==> src/rtl/encoder_pkg.sv <==
// Shared encoder definitions: scheduler states, default sizing and the stage index map.
// The encoder top-level uses the same stage indices when it wires up the stage controllers.
package encoder_pkg;

    localparam int NUM_STAGES_DEF = 5;
    localparam int NUM_ROUNDS_DEF = 24;
    localparam int ACK_TO_DEF     = 4;

    localparam int STAGE_ABSORB = 0;
    localparam int STAGE_THETA  = 1;
    localparam int STAGE_ROTATE = 2;
    localparam int STAGE_CHI    = 3;
    localparam int STAGE_IOTA   = 4;

    typedef enum logic [2:0] {
        S_IDLE,
        S_LAUNCH,
        S_WAIT_ACK,
        S_WAIT_DONE,
        S_ADVANCE,
        S_FINISH,
        S_ERROR
    } sched_state_t;

    // Index width that stays at least one bit for single-entry counts.
    function automatic int idx_width(input int n);
        return (n > 1) ? $clog2(n) : 1;
    endfunction

endpackage

==> src/rtl/sched_ack_timer.sv <==
// Acknowledge timer: counts cycles since a stage launch and flags when the stage
// has kept Ready high for ACK_TO cycles without acknowledging.
module sched_ack_timer
    import encoder_pkg::*;
#(
    parameter int  ACK_TO = ACK_TO_DEF,
    localparam int CW     = $clog2(ACK_TO + 1)
) (
    input  logic          clk,
    input  logic          reset,
    input  logic          clear,
    input  logic          load,
    input  logic [CW-1:0] load_value,
    input  logic          en,
    output logic          expire
);

    logic [CW-1:0] count;

    // NOTE: sequential state uses non-blocking assignments so every register
    // samples the pre-edge values of the others.
    always_ff @(posedge clk or negedge reset) begin
        if (!reset) begin
            count <= '0;
        end else if (clear) begin
            count <= '0;
        end else if (load) begin
            count <= load_value;
        end else if (en && (count != CW'(ACK_TO))) begin
            count <= count + 1'b1;
        end
    end

    // Count reaches ACK_TO on the following edge, which is the cycle Error is entered.
    assign expire = en && (count == CW'(ACK_TO - 1));

endmodule

==> src/rtl/encoder_scheduler.sv <==
// Encoder sequencer: launches each stage controller in order for NUM_ROUNDS rounds,
// grants the shared memory port to the active stage and exports round/stage indices.
module encoder_scheduler
    import encoder_pkg::*;
#(
    parameter int  NUM_STAGES = NUM_STAGES_DEF,
    parameter int  NUM_ROUNDS = NUM_ROUNDS_DEF,
    parameter int  ACK_TO     = ACK_TO_DEF,
    localparam int SW         = idx_width(NUM_STAGES),
    localparam int RW         = idx_width(NUM_ROUNDS),
    localparam int TW         = $clog2(ACK_TO + 1)
) (
    input  logic                  clk,
    input  logic                  reset,
    input  logic                  start,
    output logic                  Ready,
    output logic                  done,
    output logic                  err,
    output logic [NUM_STAGES-1:0] stage_start,
    input  logic [NUM_STAGES-1:0] stage_ready,
    output logic [NUM_STAGES-1:0] mem_sel,
    output logic [RW-1:0]         round,
    output logic [SW-1:0]         stage
);

    sched_state_t          state, state_next;
    logic [NUM_STAGES-1:0] stage_onehot;
    logic                  sel_ready;
    logic                  last_stage, last_round;
    logic                  timer_load, timer_expire;
    logic                  begin_encode;

    assign stage_onehot = NUM_STAGES'(1) << stage;
    assign sel_ready    = stage_ready[stage];
    assign last_stage   = (stage == SW'(NUM_STAGES - 1));
    assign last_round   = (round == RW'(NUM_ROUNDS - 1));
    assign begin_encode = start && ((state == S_IDLE) || (state == S_ERROR));

    sched_ack_timer #(.ACK_TO(ACK_TO)) u_ack_timer (
        .clk        (clk),
        .reset      (reset),
        .clear      (state == S_IDLE),
        .load       (timer_load),
        .load_value (TW'(1)),
        .en         (state == S_WAIT_ACK),
        .expire     (timer_expire)
    );

    // NOTE: every output of this block gets a default first, so no path can
    // leave one unassigned and infer a latch.
    always_comb begin
        state_next  = state;
        stage_start = '0;
        mem_sel     = '0;
        timer_load  = 1'b0;
        unique case (state)
            S_IDLE, S_ERROR: begin
                if (start) state_next = S_LAUNCH;
            end
            S_LAUNCH: begin
                mem_sel = stage_onehot;
                if (sel_ready) begin
                    stage_start = stage_onehot;
                    timer_load  = 1'b1;
                    state_next  = S_WAIT_ACK;
                end
            end
            S_WAIT_ACK: begin
                mem_sel = stage_onehot;
                if (!sel_ready)       state_next = S_WAIT_DONE;
                else if (timer_expire) state_next = S_ERROR;
            end
            S_WAIT_DONE: begin
                mem_sel = stage_onehot;
                if (sel_ready) state_next = S_ADVANCE;
            end
            S_ADVANCE: begin
                state_next = (last_stage && last_round) ? S_FINISH : S_LAUNCH;
            end
            S_FINISH: begin
                state_next = S_IDLE;
            end
            default: begin
                state_next = S_IDLE;
            end
        endcase
    end

    always_ff @(posedge clk or negedge reset) begin
        if (!reset) begin
            state <= S_IDLE;
            round <= '0;
            stage <= '0;
        end else begin
            state <= state_next;
            if (begin_encode) begin
                round <= '0;
                stage <= '0;
            end else if (state == S_ADVANCE) begin
                if (!last_stage) begin
                    stage <= stage + 1'b1;
                end else if (!last_round) begin
                    round <= round + 1'b1;
                    stage <= '0;
                end
            end
        end
    end

    assign Ready = (state == S_IDLE);
    assign done  = (state == S_FINISH);
    assign err   = (state == S_ERROR);

endmodule

==> config.mk <==
export PLATFORM = ihp-sg13g2
export DESIGN_NAME = encoder_scheduler
export DESIGN_NICKNAME = d
export VERILOG_FILES = /design/src/rtl/encoder_pkg.sv /design/src/rtl/sched_ack_timer.sv /design/src/rtl/encoder_scheduler.sv
export SDC_FILE = /design/constraint.sdc
export NUM_CORES = 1
export LEC_CHECK = 0
export BUFFER_PORTS_ARGS = -buffer_cell sg13g2_buf_2
export CORE_MARGIN = 20
export CORE_UTILIZATION = 45
export CTS_CLUSTER_SIZE = 8
export DETAILED_ROUTE_END_ITERATION = 16
export HOLD_SLACK_MARGIN = 0.02
export PLACE_DENSITY = 0.7
export SLEW_MARGIN = 20
export SYNTH_ARGS = -nofsm -noshare
export SYNTH_HDL_FRONTEND = slang
export SYNTH_SLANG_ARGS = --single-unit
==> constraint.sdc <==
create_clock -name clk -period 1.8 [get_ports clk]
set_input_delay 0.36 -clock clk [delete_from_list [all_inputs] [get_ports clk]]
set_output_delay 0.36 -clock clk [all_outputs]
set_load 0.005 [all_outputs]
==> results of run 1 <==
-- per-stage QoR --
| stage | instance area [um2] | util [%] |
|---|---|---|
| 4_1_cts | 2140 | 55.4 |
| 5_1_grt | 2140 | 55.4 |
| 2_1_floorplan | 1840 | - |
| 3_5_place_dp | 2110 | 54.7 |
| 6_report | 2140 | 55.4 |
| 3_3_place_gp | 2110 | 54.7 |
-- routing by layer --
metal	vias up	GRT usage (%)	part of all wire, %
Metal1	546	-	-
Metal2	471	14.8	53
Metal3	33	7.67	43
Metal4	0	0	4.3
Metal5	-	0	0
-- cell usage after synthesis --
library cell / n / area [um2]
nor2_1: 16 / 116
dfrbpq_1: 14 / 686
inv_1: 9 / 49.0
nand2_1: 9 / 65.3
nand3_1: 9 / 81.6
nor3_1: 9 / 81.6
o21ai_1: 9 / 81.6
a21oi_1: 7 / 63.5
mux2_1: 6 / 109
nor2b_1: 6 / 54.4
nand2b_1: 5 / 45.4
a22oi_1: 4 / 43.4
and2_1: 4 / 36.3
a21o_1: 3 / 38.1
buf_1: 3 / 21.8
a221oi_1: 2 / 29.0
buf_4: 2 / 29.0
nand4_1: 2 / 21.8
nor4_2: 2 / 43.5
or3_1: 2 / 25.4
a21o_2: 1 / 14.5
and4_1: 1 / 14.5
buf_2: 1 / 9.07
inv_2: 1 / 7.26
nand3b_1: 1 / 12.7
nor2_2: 1 / 10.9
nor2b_2: 1 / 12.7
nor4_1: 1 / 10.9
or4_1: 1 / 14.5
xnor2_1: 1 / 14.5
-- area by class of cell --
type	instances	area [um2]
fillers	232	1720
multi-input cells	103	1040
flip-flops and latches	14	686
repair buffers	38	327
inverters	10	56.2
clock buffers	3	27.2
-- sequential cells by signal (all words and copies together), names as in the netlist --
| signal | flops |
|---|---|
| round | 5 |
| stage | 3 |
| state | 3 |
| u_ack_timer.count | 3 |
-- worst max-delay path: stages, from the launching register on --
cell	delay, ns
dfrbpq_1	0.25
buf_1	0.15
nor2b_1	0.11
nand2_1	0.17
a21o_2	0.20
nor4_2	0.10
buf_2	0.11
-- cells by family after synthesis --
family	count (synthesis)	synth area share, %
AO/OA/AOI/OAI	26	14.7
XOR/XNOR	1	0.787
buffers and inverters	16	6.30
flip-flops	14	37.2
multiplexers	6	5.91
AND/OR/NAND/NOR	70	35.1
-- final timing paths --
kind                               start             end  depth (start not counted)
max in group asynchronous          reset        round[1]                          2
worst min-delay path            state[1]        state[0]                          2
min in group asynchronous          reset        round[2]                          1
worst max register to register  state[1]        round[4]                          5
worst max-delay path            stage[2]  stage_start[0]                          6
worst min register to register  state[1]        state[0]                          2
-- power groups by stage --
stage	clock network, mW	registers, mW	logic, mW
after floorplan	0	0.590	0.396
after global placement	0	0.616	0.532
after detailed placement	0	0.618	0.549
after CTS	0.0977	0.609	0.551
after global routing	0.107	0.620	0.622
final	0.0936	0.612	0.554
==> metrics.md, run 1 <==
| Metric | Value |
|---|---|
| Status | `finished clean` |
| Chip width | `approximately 100 um` |
| Largest net degree at the start of global routing | `9` |
| Port Buf Inserts | `28` |
| Worst-path fanout max | `7` |
| Final Skew | `0.00364 ns` |
| Via count | `1,050` |
| TritonCTS buffer count | `3` |
| Mapped Nets | `141` |
| VDD IR max | `4.27 mV` |
| CTS HTree Levels | `1` |
| Final Non-Filler Cells | `168` |
| Postcts setup bufs | `0` |
| FP Rows | `16` |
| Syn Inst Count | `133` |
| Drt first-iter violations | `94` |
| Internal power | `806 uW` |
| Worst R2R Setup Slack | `between 0.5 and 0.6 ns` |
| Switching fraction of total power | `36.0%` |
| Total routed wirelength | `around 4 mm` |
| N_taps | `0` |
| Synthesized area | `1840 um2` |
| Setup ws final | `between 0.15 and 0.2 ns` |
| RSZ-0062 raised after global routing | `no` |
| Slew Limit Fails | `0` |
| Metal2 wire length | `around 2.1 mm` |
| Antenna viol nets, final | `0` |
| Post-CTS resize count | `0` |
| Fraction of layout instances using a drive strength above 1 | `roughly 22%` |
| Die H | `~100 um` |
| Crit path kind | `flop to output port` |
| Critical Path Sink Type | `output port` |
| Post-route DRC | `0` |
| Global-route wire length before repair | `around 6.6 mm` |
| CTS tree | `done` |
| Post-Place Cells | `165` |
| Startpoint types | `flop` |
| Warnings, synthesis | `1` |
| Pre-CTS setup slack | `0.375 ns` |
| Leakage | `115 nW` |
| Comb power frac | `44.0%` |
| Area grow syn2layout | `15.9%` |
| Clk sink count | `14` |
| Setup violators final | `0` |
| GPL Wtd Cong | `0.566` |
| Final hold violation count | `0` |
| Fin crit share | `89.8%` |
| Core ar. | `3860 um2` |
| Hold buffers post-CTS | `0` |
| Switching pwr | `453 uW` |
| Fin nets | `roughly 180` |
| GR Overflow Total | `0` |
| Fmax achieved | `between 0.6 and 0.7 GHz` |
| Commonest cells after routing, fill and taps aside | `buf_2 (31), nor2_1 (16), dfrbpq_1 (14)` |
| WL Metal3 | `1.74 mm` |
| Clock network power share | `7.4%` |
| Vias/cell | `6.25` |
| Max-fanout violation count | `0` |
| Setup TNS | `0 ns` |
| Yosys cell types | `30` |
| Worst EP required | `1.44 ns` |
| DIE AREA | `10,800 um2` |
| Cell area power density | `around 600 nW/um2` |
| Worst-margin pin slew | `~0.25 ns` |
| Final hold slack | `0.362 ns` |
| # diodes | `0` |
| Initial antenna violation count | `0` |
| Clock Root Buffer | `buf_2` |
| Hpwl dp | `3.33 mm` |
| Power, Total | `~1.3 mW` |
| Sequential power share | `48.6%` |
| Sequential area share after synthesis | `37.2%` |
| Max cap viols | `0` |
| Clock-pin slew of the registers on the worst-case setup and hold paths | `0.08 ns` |
| Commonest non-fill, non-tap cell in the layout | `buf_2` |
| DR WL Metal4 | `172 um` |
| #FFs+latches synth | `14` |
| Clock Tree Buf Depth | `2` |
| Drt first pass iters | `4` |
| Hold Path Class | `flop to flop` |
| Initial Utilization | `a little under half` |
| Routed WL per cell | `24.0 um` |
| Syn_area_per_cell | `13.9 um2` |
| Vias in the first global route | `about 1,000` |
| Gr usage total | `5.37%` |
| Worst-skew pair later-pin latency | `0.17 ns` |
| Fin crit period | `1.62 ns` |
| WP data arrival | `1.26 ns` |
| Relative slew slack | `90.1%` |
| Ports | `29` |
(Power assumes the default switching activity.)
==> run 2, diff against run 1 <==
- CORE_AREA: unset -> 20 20 83 86
- CORE_MARGIN: 20 -> unset
- CORE_UTILIZATION: 45 -> unset
- DIE_AREA: unset -> 0 0 103 106
- PLACE_DENSITY: 0.7 -> 0.76
- clock period: 1.8 -> 1.3 ns (I/O delays scaled with it)
==> run 2 against run 1 <==
Against the previous run: flip-flop and latch count is the same; register-to-register slack got worse by 0.37 ns; combinational power increased by 53%; count of clock-buffer cells in the layout unchanged; highest routed layer unchanged; setup slack lost 0.15 ns.
==> metrics.md, run 2 (synthesis gave the netlist of run 1 again) <==
| Metric | Value |
|---|---|
| Hold buffers post-CTS | `0` |
| Clk sink count | `14` |
| Drt first-iter violations | `80` |
| Worst r2r dst | `stage[2]` |
| Top reg by flops | `round` |
| Crit path max-delay cell type | `dfrbpq_2` |
| CP Depth | `5` |
| Area grow syn2layout | `21.5%` |
| GPL Wtd Cong | `0.570` |
| GR Overflow Total | `0` |
| Worst-margin pin slew | `between 0.2 and 0.25 ns` |
| FP Rows | `16` |
| Worst R2R Setup Slack | `0.22 ns` |
| Vias/cell | `6.06` |
| Port Buf Inserts | `28` |
| Slew Limit Fails | `0` |
| Worst Reg-to-Reg Cells | `4` |
| Ports | `29` |
| TritonCTS buffer count | `3` |
| Max reg flops | `5` |
| Global-route wire length before repair | `around 6.5 mm` |
| Comb power frac | `between 40% and 50%` |
| Area post-placement | `2140 um2` |
| Initial antenna violation count | `0` |
| Initial Utilization | `between 40 and 50%` |
| Setup ws final | `0.0320 ns` |
| Startpoint types | `flop` |
| Max-fanout violation count | `0` |
| Power, Total | `1.81 mW` |
| Fin nets | `188` |
| Switching fraction of total power | `a little over a third` |
| Worst r2r src | `round[0]` |
| Commonest non-fill, non-tap cell in the layout | `buf_2` |
| Internal power | `1.17 mW` |
| Vias in the first global route | `between 1,000 and 1,500` |
| RSZ-0062 raised after global routing | `yes` |
| Crit path kind | `flop to output port` |
| Total routed wirelength | `4.19 mm` |
| Worst-skew pair later-pin latency | `0.18 ns` |
| Worst-path fanout max | `5` |
| Area of the multi-input gates | `1050 um2` |
| Antenna viol nets, final | `0` |
| Final hold violation count | `0` |
| N_taps | `0` |
| Setup violators final | `0` |
| Core ar. | `roughly 3800 um2` |
| CTS tree | `done` |
| Gr usage total | `5.35%` |
| Design area | `2240 um2` |
| Fin crit share | `97.5%` |
| Pre-CTS setup slack | `0.128 ns` |
| Clock Root Buffer | `buf_2` |
| CTS HTree Levels | `1` |
| Post-layout util | `between 50% and 60%` |
| Final Skew | `0.00161 ns` |
| Leakage | `between 100 and 150 nW` |
| Reg area | `693 um2` |
| Fraction of layout instances using a drive strength above 1 | `26.4%` |
| Worst path cell trace | `inv_4, or3_1, a21o_2, nor4_2, buf_2` |
| # diodes | `0` |
| Fmax achieved | `0.789 GHz` |
| Critical Path Sink Type | `output port` |
| Via count | `1,079` |
| Post-route DRC | `0` |
| Clock Tree Buf Depth | `2` |
| Relative slew slack | `90.2%` |
| Max cap viols | `0` |
| Final hold slack | `between 0.3 and 0.4 ns` |
| Status | `finished clean` |
| Routed WL per cell | `about 24 um` |
| Commonest cells after routing, fill and taps aside | `buf_2 (35), nor2_1 (16), buf_1 (16)` |
| WP buf/inv | `2` |
| Fin crit period | `1.27 ns` |
| Largest net degree at the start of global routing | `9` |
| Sequential power share | `45.9%` |
| Max stage delay on crit path | `0.23 ns` |
| WP data arrival | `1.01 ns` |
| Hpwl dp | `3.27 mm` |
| VDD IR max | `~5.8 mV` |
| Clock network power share | `7.4%` |
| Worst EP required | `1.04 ns` |
| Switching pwr | `641 uW` |
| Clock-pin slew of the registers on the worst-case setup and hold paths | `0.08 ns` |
| Hold Path Class | `primary input to async pin` |
| Chip width | `just over 100 um` |
| Drt first pass iters | `4` |
| Filler Cell Count | `229` |
| DIE AREA | `10,900 um2` |
| Cell area power density | `808 nW/um2` |
| Top delay family on crit path | `simple AND/OR/NAND/NOR gates` |
| Die H | `106 um` |
==> run 2: changes by cell type in the layout (fill, tap and decap cells not counted), moves of 4 or more <==
| cell | previous run | this run |
|---|---|---|
| buf_1 | 10 | 16 |
| dfrbpq_1 | 14 | 10 |
| dfrbpq_2 | 0 | 4 |
| buf_2 | 31 | 35 |
==> run 2: layout make-up <==
cell class | instances | area share, %
multi-input cells | 103 | 47.0
flip-flops and latches | 14 | 31.0
repair buffers | 48 | 18.2
inverters | 10 | 2.67
clock buffers | 3 | 1.22
==> run 2: power groups by stage <==
| stage | Combinational [mW] | Sequential, mW | Clock, mW |
|---|---|---|---|
| 3_3_place_gp | 0.771 | 0.833 | 0 |
| 5_1_grt | 0.935 | 0.842 | 0.151 |
| 6_report | 0.845 | 0.831 | 0.134 |
| 4_1_cts | 0.814 | 0.825 | 0.140 |
| 2_1_floorplan | 0.548 | 0.817 | 0 |
| 3_5_place_dp | 0.787 | 0.838 | 0 |
==> run 2: how the worst max path moves through the flow <==
| stage | startpoint | end |
|---|---|---|
| 3_3_place_gp | stage_ready[4] | stage_start[0] |
| 5_1_grt | stage[2] | stage_start[0] |
| 4_1_cts | stage[2] | stage_start[1] |
| 6_report | state[0] | stage_start[0] |
| 3_5_place_dp | stage_ready[4] | stage_start[1] |
| 2_1_floorplan | stage[0] | stage_start[1] |
==> run 2: stage by stage <==
step	TNS [ns]	std cells
after floorplan	0	133
final	0	178
after global placement	0	169
after detailed placement	0	169
after global routing	-0.0701	178
after CTS	0	177
==> run 2: metal layers <==
layer	share of wire (%)	track usage, %	wire [um]
Metal5	0	0	0
Metal4	3.4	0	141
Metal2	54	15.0	2280
Metal3	42	7.54	1770
==> run 2: timing repair <==
action                                 in CTS  in global routing
pin swaps                                   0                  6
setup buffers                               5                  1
setup endpoints to repair                   5                  9
endpoints found under the hold margin       0                  0
resized for setup                           5                  5
